===== config.mk =====
export PLATFORM = asap7
export DESIGN_NAME = wishbone_arbiter
export DESIGN_NICKNAME = d
export VERILOG_FILES = /design/src/rtl/wishbone_pkg.sv /design/src/rtl/wishbone_watchdog.sv /design/src/rtl/wishbone_arbiter.sv
export SDC_FILE = /design/constraint.sdc
export NUM_CORES = 1
export LEC_CHECK = 0
export ABC_AREA = 1
export BUFFER_PORTS_ARGS = -buffer_cell BUFx2_ASAP7_75t_R
export CAP_MARGIN = 20
export CORE_AREA = 1 1 10.2 10.4
export CORNER = WC
export DETAILED_ROUTE_END_ITERATION = 6
export DIE_AREA = 0 0 11.2 11.4
export PLACE_DENSITY = 0.95
export SYNTH_ARGS = -nofsm -noshare
export SYNTH_HDL_FRONTEND = slang
export SYNTH_SLANG_ARGS = --single-unit

===== constraint.sdc =====
# times in ps, capacitances in fF
create_clock -name clk_i -period 760 [get_ports clk_i]
set_clock_uncertainty 5 [all_clocks]
set_input_delay 76 -clock clk_i [delete_from_list [all_inputs] [get_ports clk_i]]
set_output_delay 76 -clock clk_i [all_outputs]
set_load 3 [all_outputs]

===== src/rtl/wishbone_pkg.sv =====
// Shared Wishbone types for the arbiter and later interconnect blocks.
// Address fields are sized for the widest bus; narrower users zero-extend.
package wishbone_pkg;

    localparam int WB_ADR_MAX = 64;
    localparam int WB_DAT_W   = 32;
    localparam int WB_SEL_W   = 4;

    typedef enum logic [1:0] {
        IDLE = 2'd0,
        M0   = 2'd1,
        M1   = 2'd2
    } owner_t;

    typedef struct packed {
        logic                  cyc;
        logic                  stb;
        logic                  we;
        logic [WB_ADR_MAX-1:0] adr;
        logic [WB_SEL_W-1:0]   sel;
        logic [WB_DAT_W-1:0]   dat;
    } wb_req_t;

    typedef struct packed {
        logic [WB_DAT_W-1:0] dat;
        logic                ack;
        logic                err;
        logic                rty;
    } wb_rsp_t;

    // Counter width that holds 0..t; a disabled watchdog still gets one bit.
    function automatic int wd_cnt_width(input int t);
        return (t > 0) ? $clog2(t + 1) : 1;
    endfunction

endpackage


===== src/rtl/wishbone_watchdog.sv =====
// Counts cycles of an unanswered strobe and pulses fire for one cycle when
// the slave has been silent for TIMEOUT_CYCLES cycles. TIMEOUT_CYCLES=0 disables it.
module wishbone_watchdog
    import wishbone_pkg::*;
#(
    parameter int TIMEOUT_CYCLES = 16
) (
    input  logic clk_i,
    input  logic rst_i,
    input  logic active,
    input  logic terminated,
    output logic fire
);

    generate
        if (TIMEOUT_CYCLES == 0) begin : g_off
            logic w_unused;
            assign w_unused = clk_i ^ rst_i ^ active ^ terminated;
            assign fire     = 1'b0;
        end else begin : g_on
            localparam int            CW      = wd_cnt_width(TIMEOUT_CYCLES);
            localparam logic [CW-1:0] LIMIT   = CW'(TIMEOUT_CYCLES);
            localparam logic [CW-1:0] FIRE_AT = CW'(TIMEOUT_CYCLES - 1);

            logic [CW-1:0] r_cnt;
            logic          r_fire;

            always_ff @(posedge clk_i or negedge rst_i) begin
                if (!rst_i) begin
                    r_cnt  <= '0;
                    r_fire <= 1'b0;
                end else begin
                    r_fire <= active && !terminated && (r_cnt == FIRE_AT);
                    if (r_fire || !active || terminated)
                        r_cnt <= '0;
                    else if (r_cnt != LIMIT)
                        r_cnt <= r_cnt + 1'b1;
                end
            end

            assign fire = r_fire;
        end
    endgenerate

endmodule


===== src/rtl/wishbone_arbiter.sv =====
// Two-master / one-slave Wishbone arbiter: round-robin per bus cycle, grant held
// for the whole cyc, combinational routing once granted, watchdog-forced err.
module wishbone_arbiter
    import wishbone_pkg::*;
#(
    parameter int TIMEOUT_CYCLES = 16,
    parameter int ADDR_WIDTH     = 32
) (
    input  logic                  clk_i,
    input  logic                  rst_i,
    input  logic                  m0_cyc_i,
    input  logic                  m0_stb_i,
    input  logic                  m0_we_i,
    input  logic [ADDR_WIDTH-1:0] m0_adr_i,
    input  logic [3:0]            m0_sel_i,
    input  logic [31:0]           m0_dat_i,
    output logic [31:0]           m0_dat_o,
    output logic                  m0_ack_o,
    output logic                  m0_err_o,
    output logic                  m0_rty_o,
    input  logic                  m1_cyc_i,
    input  logic                  m1_stb_i,
    input  logic                  m1_we_i,
    input  logic [ADDR_WIDTH-1:0] m1_adr_i,
    input  logic [3:0]            m1_sel_i,
    input  logic [31:0]           m1_dat_i,
    output logic [31:0]           m1_dat_o,
    output logic                  m1_ack_o,
    output logic                  m1_err_o,
    output logic                  m1_rty_o,
    output logic                  s_cyc_o,
    output logic                  s_stb_o,
    output logic                  s_we_o,
    output logic [ADDR_WIDTH-1:0] s_adr_o,
    output logic [3:0]            s_sel_o,
    output logic [31:0]           s_dat_o,
    input  logic [31:0]           s_dat_i,
    input  logic                  s_ack_i,
    input  logic                  s_err_i,
    input  logic                  s_rty_i,
    output logic [1:0]            grant_o,
    output logic                  timeout_o
);

    owner_t  r_owner, w_owner_nxt;
    logic    r_last,  w_last_nxt;
    wb_req_t w_m0, w_m1, w_req;
    wb_rsp_t w_rsp, w_rsp0, w_rsp1;
    logic    w_active, w_term, w_fire, w_unused_adr;

    always_comb begin
        w_m0     = '0;
        w_m0.cyc = m0_cyc_i;
        w_m0.stb = m0_stb_i;
        w_m0.we  = m0_we_i;
        w_m0.sel = m0_sel_i;
        w_m0.dat = m0_dat_i;
        w_m0.adr[ADDR_WIDTH-1:0] = m0_adr_i;
        w_m1     = '0;
        w_m1.cyc = m1_cyc_i;
        w_m1.stb = m1_stb_i;
        w_m1.we  = m1_we_i;
        w_m1.sel = m1_sel_i;
        w_m1.dat = m1_dat_i;
        w_m1.adr[ADDR_WIDTH-1:0] = m1_adr_i;
    end

    // Request seen by the slave is selected only by the registered owner,
    // so an idle bus never exposes a master's cyc combinationally.
    always_comb begin
        case (r_owner)
            M0:      w_req = w_m0;
            M1:      w_req = w_m1;
            default: w_req = '0;
        endcase
    end

    // Re-arbitrate whenever the current owner is not holding cyc; this gives
    // zero-dead-cycle handover when the other master is already waiting.
    always_comb begin
        w_owner_nxt = r_owner;
        w_last_nxt  = r_last;
        if (!w_req.cyc) begin
            if (m0_cyc_i && (!m1_cyc_i || r_last)) begin
                w_owner_nxt = M0;
                w_last_nxt  = 1'b0;
            end else if (m1_cyc_i) begin
                w_owner_nxt = M1;
                w_last_nxt  = 1'b1;
            end else begin
                w_owner_nxt = IDLE;
            end
        end
    end

    always_ff @(posedge clk_i or negedge rst_i) begin
        if (!rst_i) begin
            r_owner <= IDLE;
            r_last  <= 1'b1;
        end else begin
            r_owner <= w_owner_nxt;
            r_last  <= w_last_nxt;
        end
    end

    assign w_active = w_req.cyc & w_req.stb;
    assign w_term   = s_ack_i | s_err_i | s_rty_i;

    wishbone_watchdog #(
        .TIMEOUT_CYCLES (TIMEOUT_CYCLES)
    ) u_wd (
        .clk_i      (clk_i),
        .rst_i      (rst_i),
        .active     (w_active),
        .terminated (w_term),
        .fire       (w_fire)
    );

    // A forced timeout masks any late slave termination in the same cycle.
    always_comb begin
        w_rsp.dat = s_dat_i;
        w_rsp.ack = s_ack_i & ~w_fire;
        w_rsp.err = s_err_i | w_fire;
        w_rsp.rty = s_rty_i & ~w_fire;
    end

    assign w_rsp0 = (r_owner == M0) ? w_rsp : '0;
    assign w_rsp1 = (r_owner == M1) ? w_rsp : '0;

    assign m0_dat_o = w_rsp0.dat;
    assign m0_ack_o = w_rsp0.ack;
    assign m0_err_o = w_rsp0.err;
    assign m0_rty_o = w_rsp0.rty;
    assign m1_dat_o = w_rsp1.dat;
    assign m1_ack_o = w_rsp1.ack;
    assign m1_err_o = w_rsp1.err;
    assign m1_rty_o = w_rsp1.rty;

    assign s_cyc_o = w_req.cyc;
    assign s_stb_o = w_req.stb & ~w_fire;
    assign s_we_o  = w_req.we;
    assign s_adr_o = w_req.adr[ADDR_WIDTH-1:0];
    assign s_sel_o = w_req.sel;
    assign s_dat_o = w_req.dat;

    assign w_unused_adr = ^w_req.adr;

    assign grant_o   = {r_owner == M1, r_owner == M0};
    assign timeout_o = w_fire;

endmodule


**Word level (Yosys, flattened, before mapping)**

Index checks and enable logic that the tools add are counted.

- $add $sub $neg: 1
- Equal/unequal tests: 4
- Muxes and demuxes: 9
- Bitwise logic cells: 9
- Reduce and logical (&&, ||, !) cells: 12

Operators with widths:

| kind | count |
|---|---|
| 103-bit one-hot mux with 2 select lines | 1 |
| 35-bit 2-to-1 mux | 2 |
| 5-bit 2-to-1 mux | 2 |
| 5-bit by 1-bit adder with 5-bit output (second input constant) | 1 |
| 5-bit by 4-bit equality test with 1-bit output (second input constant) | 1 |
| 5-bit != test (second input constant) | 1 |
| 1-bit bitwise AND | 4 |
| 2-bit 2-to-1 mux | 2 |
| 2-bit nonzero test | 2 |
| 1-bit logical AND | 3 |
| 1-bit zero test | 3 |
| 1-bit logical OR | 3 |
| 1-bit bitwise OR | 3 |
| 2-bit by 1-bit equality test with 1-bit output (second input constant) | 1 |
| 2-bit equality test (second input constant) | 1 |
| 1-bit 2-to-1 mux | 2 |
| 1-bit inverter | 2 |
| 2-bit AND reduction | 1 |

- Bits in registers: 9
- Input bits: 179
- Output and inout port bits: 144
- Logic and storage cells: 39

**Depth between registers and ports, before layout**

- Depth in word-level cells: 7
- Depth in mapped cells: 7
- Gate-level depth less buffers: 6

**Modules after synthesis**

From an unflattened synthesis, not the netlist that was laid out.

- Cell total of the unflattened synthesis: 233
- Area total of the unflattened synthesis: 29.466 um^2

By module, submodules not included:

| module | instances | cells each | area an instance (um^2) | sequential area each (um^2) |
|---|---|---|---|---|
| wishbone_arbiter | 1 | 195 | 23.722 | 1.137 |
| wishbone_watchdog | 1 | 38 | 5.745 | 2.274 |

**Worst setup path before layout**

OpenSTA, ideal clock, no wires.

- Path kind: reg-to-output
- From: reg r_owner[1]
- To: out s_adr_o[0]
- Arrival: 296.5 ps
- Data required time: 679.0 ps
- Slack: 382.5 ps
- Cell stages (with the launch flop): 7
- Buffers on the path: 2
- Cells stage by stage: DFFASRHQNx1 BUFx12f INVx5 NAND2x2 INVx2 BUFx2 AO22x1

- Longest elaborated chain between the ends: 2
- Elaborated cells on any way between the ends: 3
- Classes of those cells: eq/ne: 2; mux: 1

Ends and longest elaborated chain:

| element | line | source |
|---|---|---|
| from (decl) | wishbone_arbiter.sv:45 | `owner_t r_owner, w_owner_nxt;` |
| from (signal assigned) | wishbone_arbiter.sv:101 | `r_owner <= w_owner_nxt;` |
| 2-bit equality test / 2-bit by 1-bit equality test with 1-bit output (equally long branches) | wishbone_arbiter.sv:71 | `case (r_owner)` |
| 103-bit one-hot mux with 2 select lines * | wishbone_arbiter.sv:71 |  |
| to (decl) | wishbone_arbiter.sv:34 | `output logic [ADDR_WIDTH-1:0] s_adr_o,` |

Every way passes the cells marked *; elsewhere a longest branch is shown, timed or not.

**Final worst setup path**

- From: reg r_owner[0]
- To: out s_dat_o[0]

- Longest elaborated chain between the ends: 2
- Elaborated cells on any way between the ends: 3
- Classes of those cells: eq/ne: 2; mux: 1

Ends and longest elaborated chain:

| element | line | source |
|---|---|---|
| 2-bit equality test / 2-bit by 1-bit equality test with 1-bit output (equally long branches) | wishbone_arbiter.sv:71 |  |
| 103-bit one-hot mux with 2 select lines * | wishbone_arbiter.sv:71 |  |
| to (decl) | wishbone_arbiter.sv:36 | `output logic [31:0] s_dat_o,` |

Marks and branches as above.

==> run_results.csv <==
group,metric,value,unit
clocking,cts_resized,0,
clocking,postCtsSetupBuffers,0,
floorplan,die_x,11.2,µm
worst_setup_path,start_kind,"register",
floorplan,io_pins,323,
worst_setup_path,r2r_slack,334,ps
layout,fin_cells,601,
logic_synthesis,ys_ff_latch,9,
worst_setup_path,rr_startpoint,"r_owner[0]",
global_routing,grt_start_max_net_pins,74,
layout,final_cell_mix,"BUFx2, AND3x1, AO22x1",
worst_setup_path,crit_required,679,ps
logic_synthesis,synthTopCellsByArea,"AO22x1, AND3x1, DFFASRHQNx1, BUFx2, NAND3x2",
layout,nets,713,
timing,fmax,1.51,GHz
pwr,clock_power_share,4.8,%
drt,postRouteAntennaNets,0,
layout,stdcell_area,50.3,µm²
clocking,clk_latency,56,ps
pwr,pwr_density_cell,3230,mW/mm²
worst_setup_path,criticalPathCategory,"reg2out",
drt,drc,0,
floorplan,std_cell_rows,34,
pwr,pwr-share-comb,89.2,%
layout,area_growth,89.6,%
worst_setup_path,crit_fanout,73,
drt,dr_total_vias,4022,
pwr,p_total,162,µW
layout,final_common_cell,"BUFx2",
outcome,outcome,"finished clean",
logic_synthesis,synth_top_area_share,34.1,%
clocking,cts_buffers,3,
drt,drtIter0Drc,88,
clocking,cts_tree,"done",
timing,tightest_slew,288,ps
global_routing,grt.total_usage,12.3,%
pwr,seq_power_share,6.0,%
placed_design,io_buffers,322,
floorplan,core-area,83.8,µm²
worst_setup_path,r2r-end,"u_wd.g_on.r_cnt[2]",
timing,rsz0062_at_grt,"false",
timing,fin_crit,660,ps
logic_synthesis,yosysTopAreaCell,"AO22x1",
logic_synthesis,synthCells,225,
placed_design,dp_cells,597,
pwr,power.share.switching,54.4,%
clocking,clockBufferDepth,2,
layout,drive_above_1_share,65.7,%
worst_setup_path,reg2reg_depth,5,
timing,hold_violations,0,
worst_setup_path,end_kind,"primary output",
drt,wl_per_cell,2.34,µm
logic_synthesis,syn_area,26.5,µm²
drt,wl,1410,µm
logic_synthesis,syn_avg_cell_area,0.118,µm²
hold_path,hold_class,"in2async",
pwr,p_leak,0.627,µW
clocking,clk_transition_reported_paths,27,ps
pwr,p_int,73.5,µW
timing,timing.setup.tns,0,ps
clocking,cts.sinks,9,
drt,drtPass1Iterations,4,
floorplan,fp.dieH,11.4,µm
layout,antenna_cells,0,
timing,setup_viol,0,
worst_setup_path,arrival,579,ps
logic_synthesis,yosysSeqAreaShare,12.9,%
placed_design,gp_congestion,0.620,
placed_design,place_ws,180,ps
logic_synthesis,yosys_warnings,1,
timing,fin_ws,99.8,ps
timing,maxSlewViolCount,0,
logic_synthesis,synth.distinct_cells,27,
drt,viasPerCell,6.69,
floorplan,initial_core_util,31.7,%
placed_design,hpwl,1220,µm
placed_design,post_dp_cell_area,50.0,µm²
timing,slew_headroom,9.99,%
pwr,ir_drop,0.979,mV
global_routing,grt_first_pass_wirelength,2020,µm
run,drv_cap,0,
global_routing,grt_pass1_vias,3801,
timing,min_period_over_period,86.9,%
floorplan,die_area,128,µm²
clocking,cts_hold_buf,0,
layout,nFillCells,438,
pwr,p_switching,88.3,µW
clocking,root_buffer,"BUFx2",
clocking,h-tree-depth,1,
global_routing,globalRouteOverflowTotal,0,
## cell families (layout without fill, tap and decap cells)
group                     after synthesis  after routing  synth area share (%)
AOI/OAI and AO/OA                      79             79                  38.2
xor gates and xnor gates                3              3                  1.81
buffers and inverters                  42            342                  12.4
DFF                                     9              9                  12.9
other                                   1              9                 0.165
and+or+nand+nor                        91             91                  34.6
## layer usage
| metal | track usage [%] | vias to the layer above | wire length (µm) |
|---|---|---|---|
| M1 | - | 1459 | - |
| M7 | 0 | - | 0 |
| M5 | 9.14 | 0 | 186 |
| M3 | 22.2 | 492 | 591 |
| M4 | 7.08 | 204 | 272 |
| M2 | 22.5 | 1867 | 356 |
| M6 | 0 | 0 | 0 |
## per-stage QoR
step	hold slack, ps	utilization [%]
5_1_grt	8.06	60.0
3_5_place_dp	77.2	59.7
2_1_floorplan	28.2	-
6_report	12.2	60.0
4_1_cts	12.3	60.0
3_3_place_gp	76.2	59.7
## worst max-delay path: stages, from the launching register on
cell and delay, ps:
DFFASRHQNx1 108, BUFx2 117, NAND2x2 35, INVx2 115
AO22x1 76, BUFx2 39
## power groups by stage
stage | Combinational, µW | Sequential [µW] | Clock (µW)
after global routing | 150 | 9.77 | 8.35
after global placement | 143 | 9.89 | 0
after detailed placement | 145 | 9.91 | 0
after floorplan | 96.1 | 9.59 | 0
after CTS | 145 | 9.73 | 7.76
final | 145 | 9.72 | 7.80
## state kept, by name, summed over array words and instances, names as in the netlist
register and flops:
u_wd.fire 1, r_last 1, u_wd.g_on.r_cnt 5, r_owner 2
## cell usage after synthesis
library cell  count
BUFx2            24
INVx1             9
INVx5             2
BUFx3             1
NOR2x1            4
NAND3x1           2
AND3x1           70
AO21x1            3
BUFx4f            1
DFFASRHQNx1       9
NOR2x2            5
AND2x2            1
INVx2             1
INVx3             2
XOR2x2            2
OAI22x1           1
AOI21x1           2
XNOR2x2           1
NAND2x1           3
OA21x2            2
AO22x1           69
BUFx12f           2
NAND2x2           2
AND2x4            1
OAI21x1           2
NAND3x2           3
TIEHIx1           1
## area by class of cell
| type | instances | area, µm² | area share [%] |
|---|---|---|---|
| repair buffers | 324 | 23.6 | 47.0 |
| flip-flops and latches | 9 | 3.41 | 6.78 |
| tie cells | 9 | 0.394 | 0.783 |
| clock buffers | 4 | 0.292 | 0.580 |
| inverters | 14 | 0.802 | 1.59 |
| multi-input cells | 173 | 19.8 | 39.4 |
| well taps | 68 | 1.98 | 3.94 |
## how the worst max path moves through the flow
| stage | startpoint | slack, ps | end | cells after the start |
|---|---|---|---|---|
| after floorplan | r_owner[1] | 382 | s_adr_o[0] | 6 |
| after global placement | r_owner[0] | 188 | m1_ack_o | 5 |
| after detailed placement | r_owner[0] | 180 | m1_rty_o | 5 |
| after CTS | r_owner[0] | 112 | m1_rty_o | 5 |
| after global routing | r_owner[0] | 80 | s_dat_o[0] | 5 |
| final | r_owner[0] | 100 | s_dat_o[0] | 5 |
Note: power is estimated with default switching activity, not from simulation.
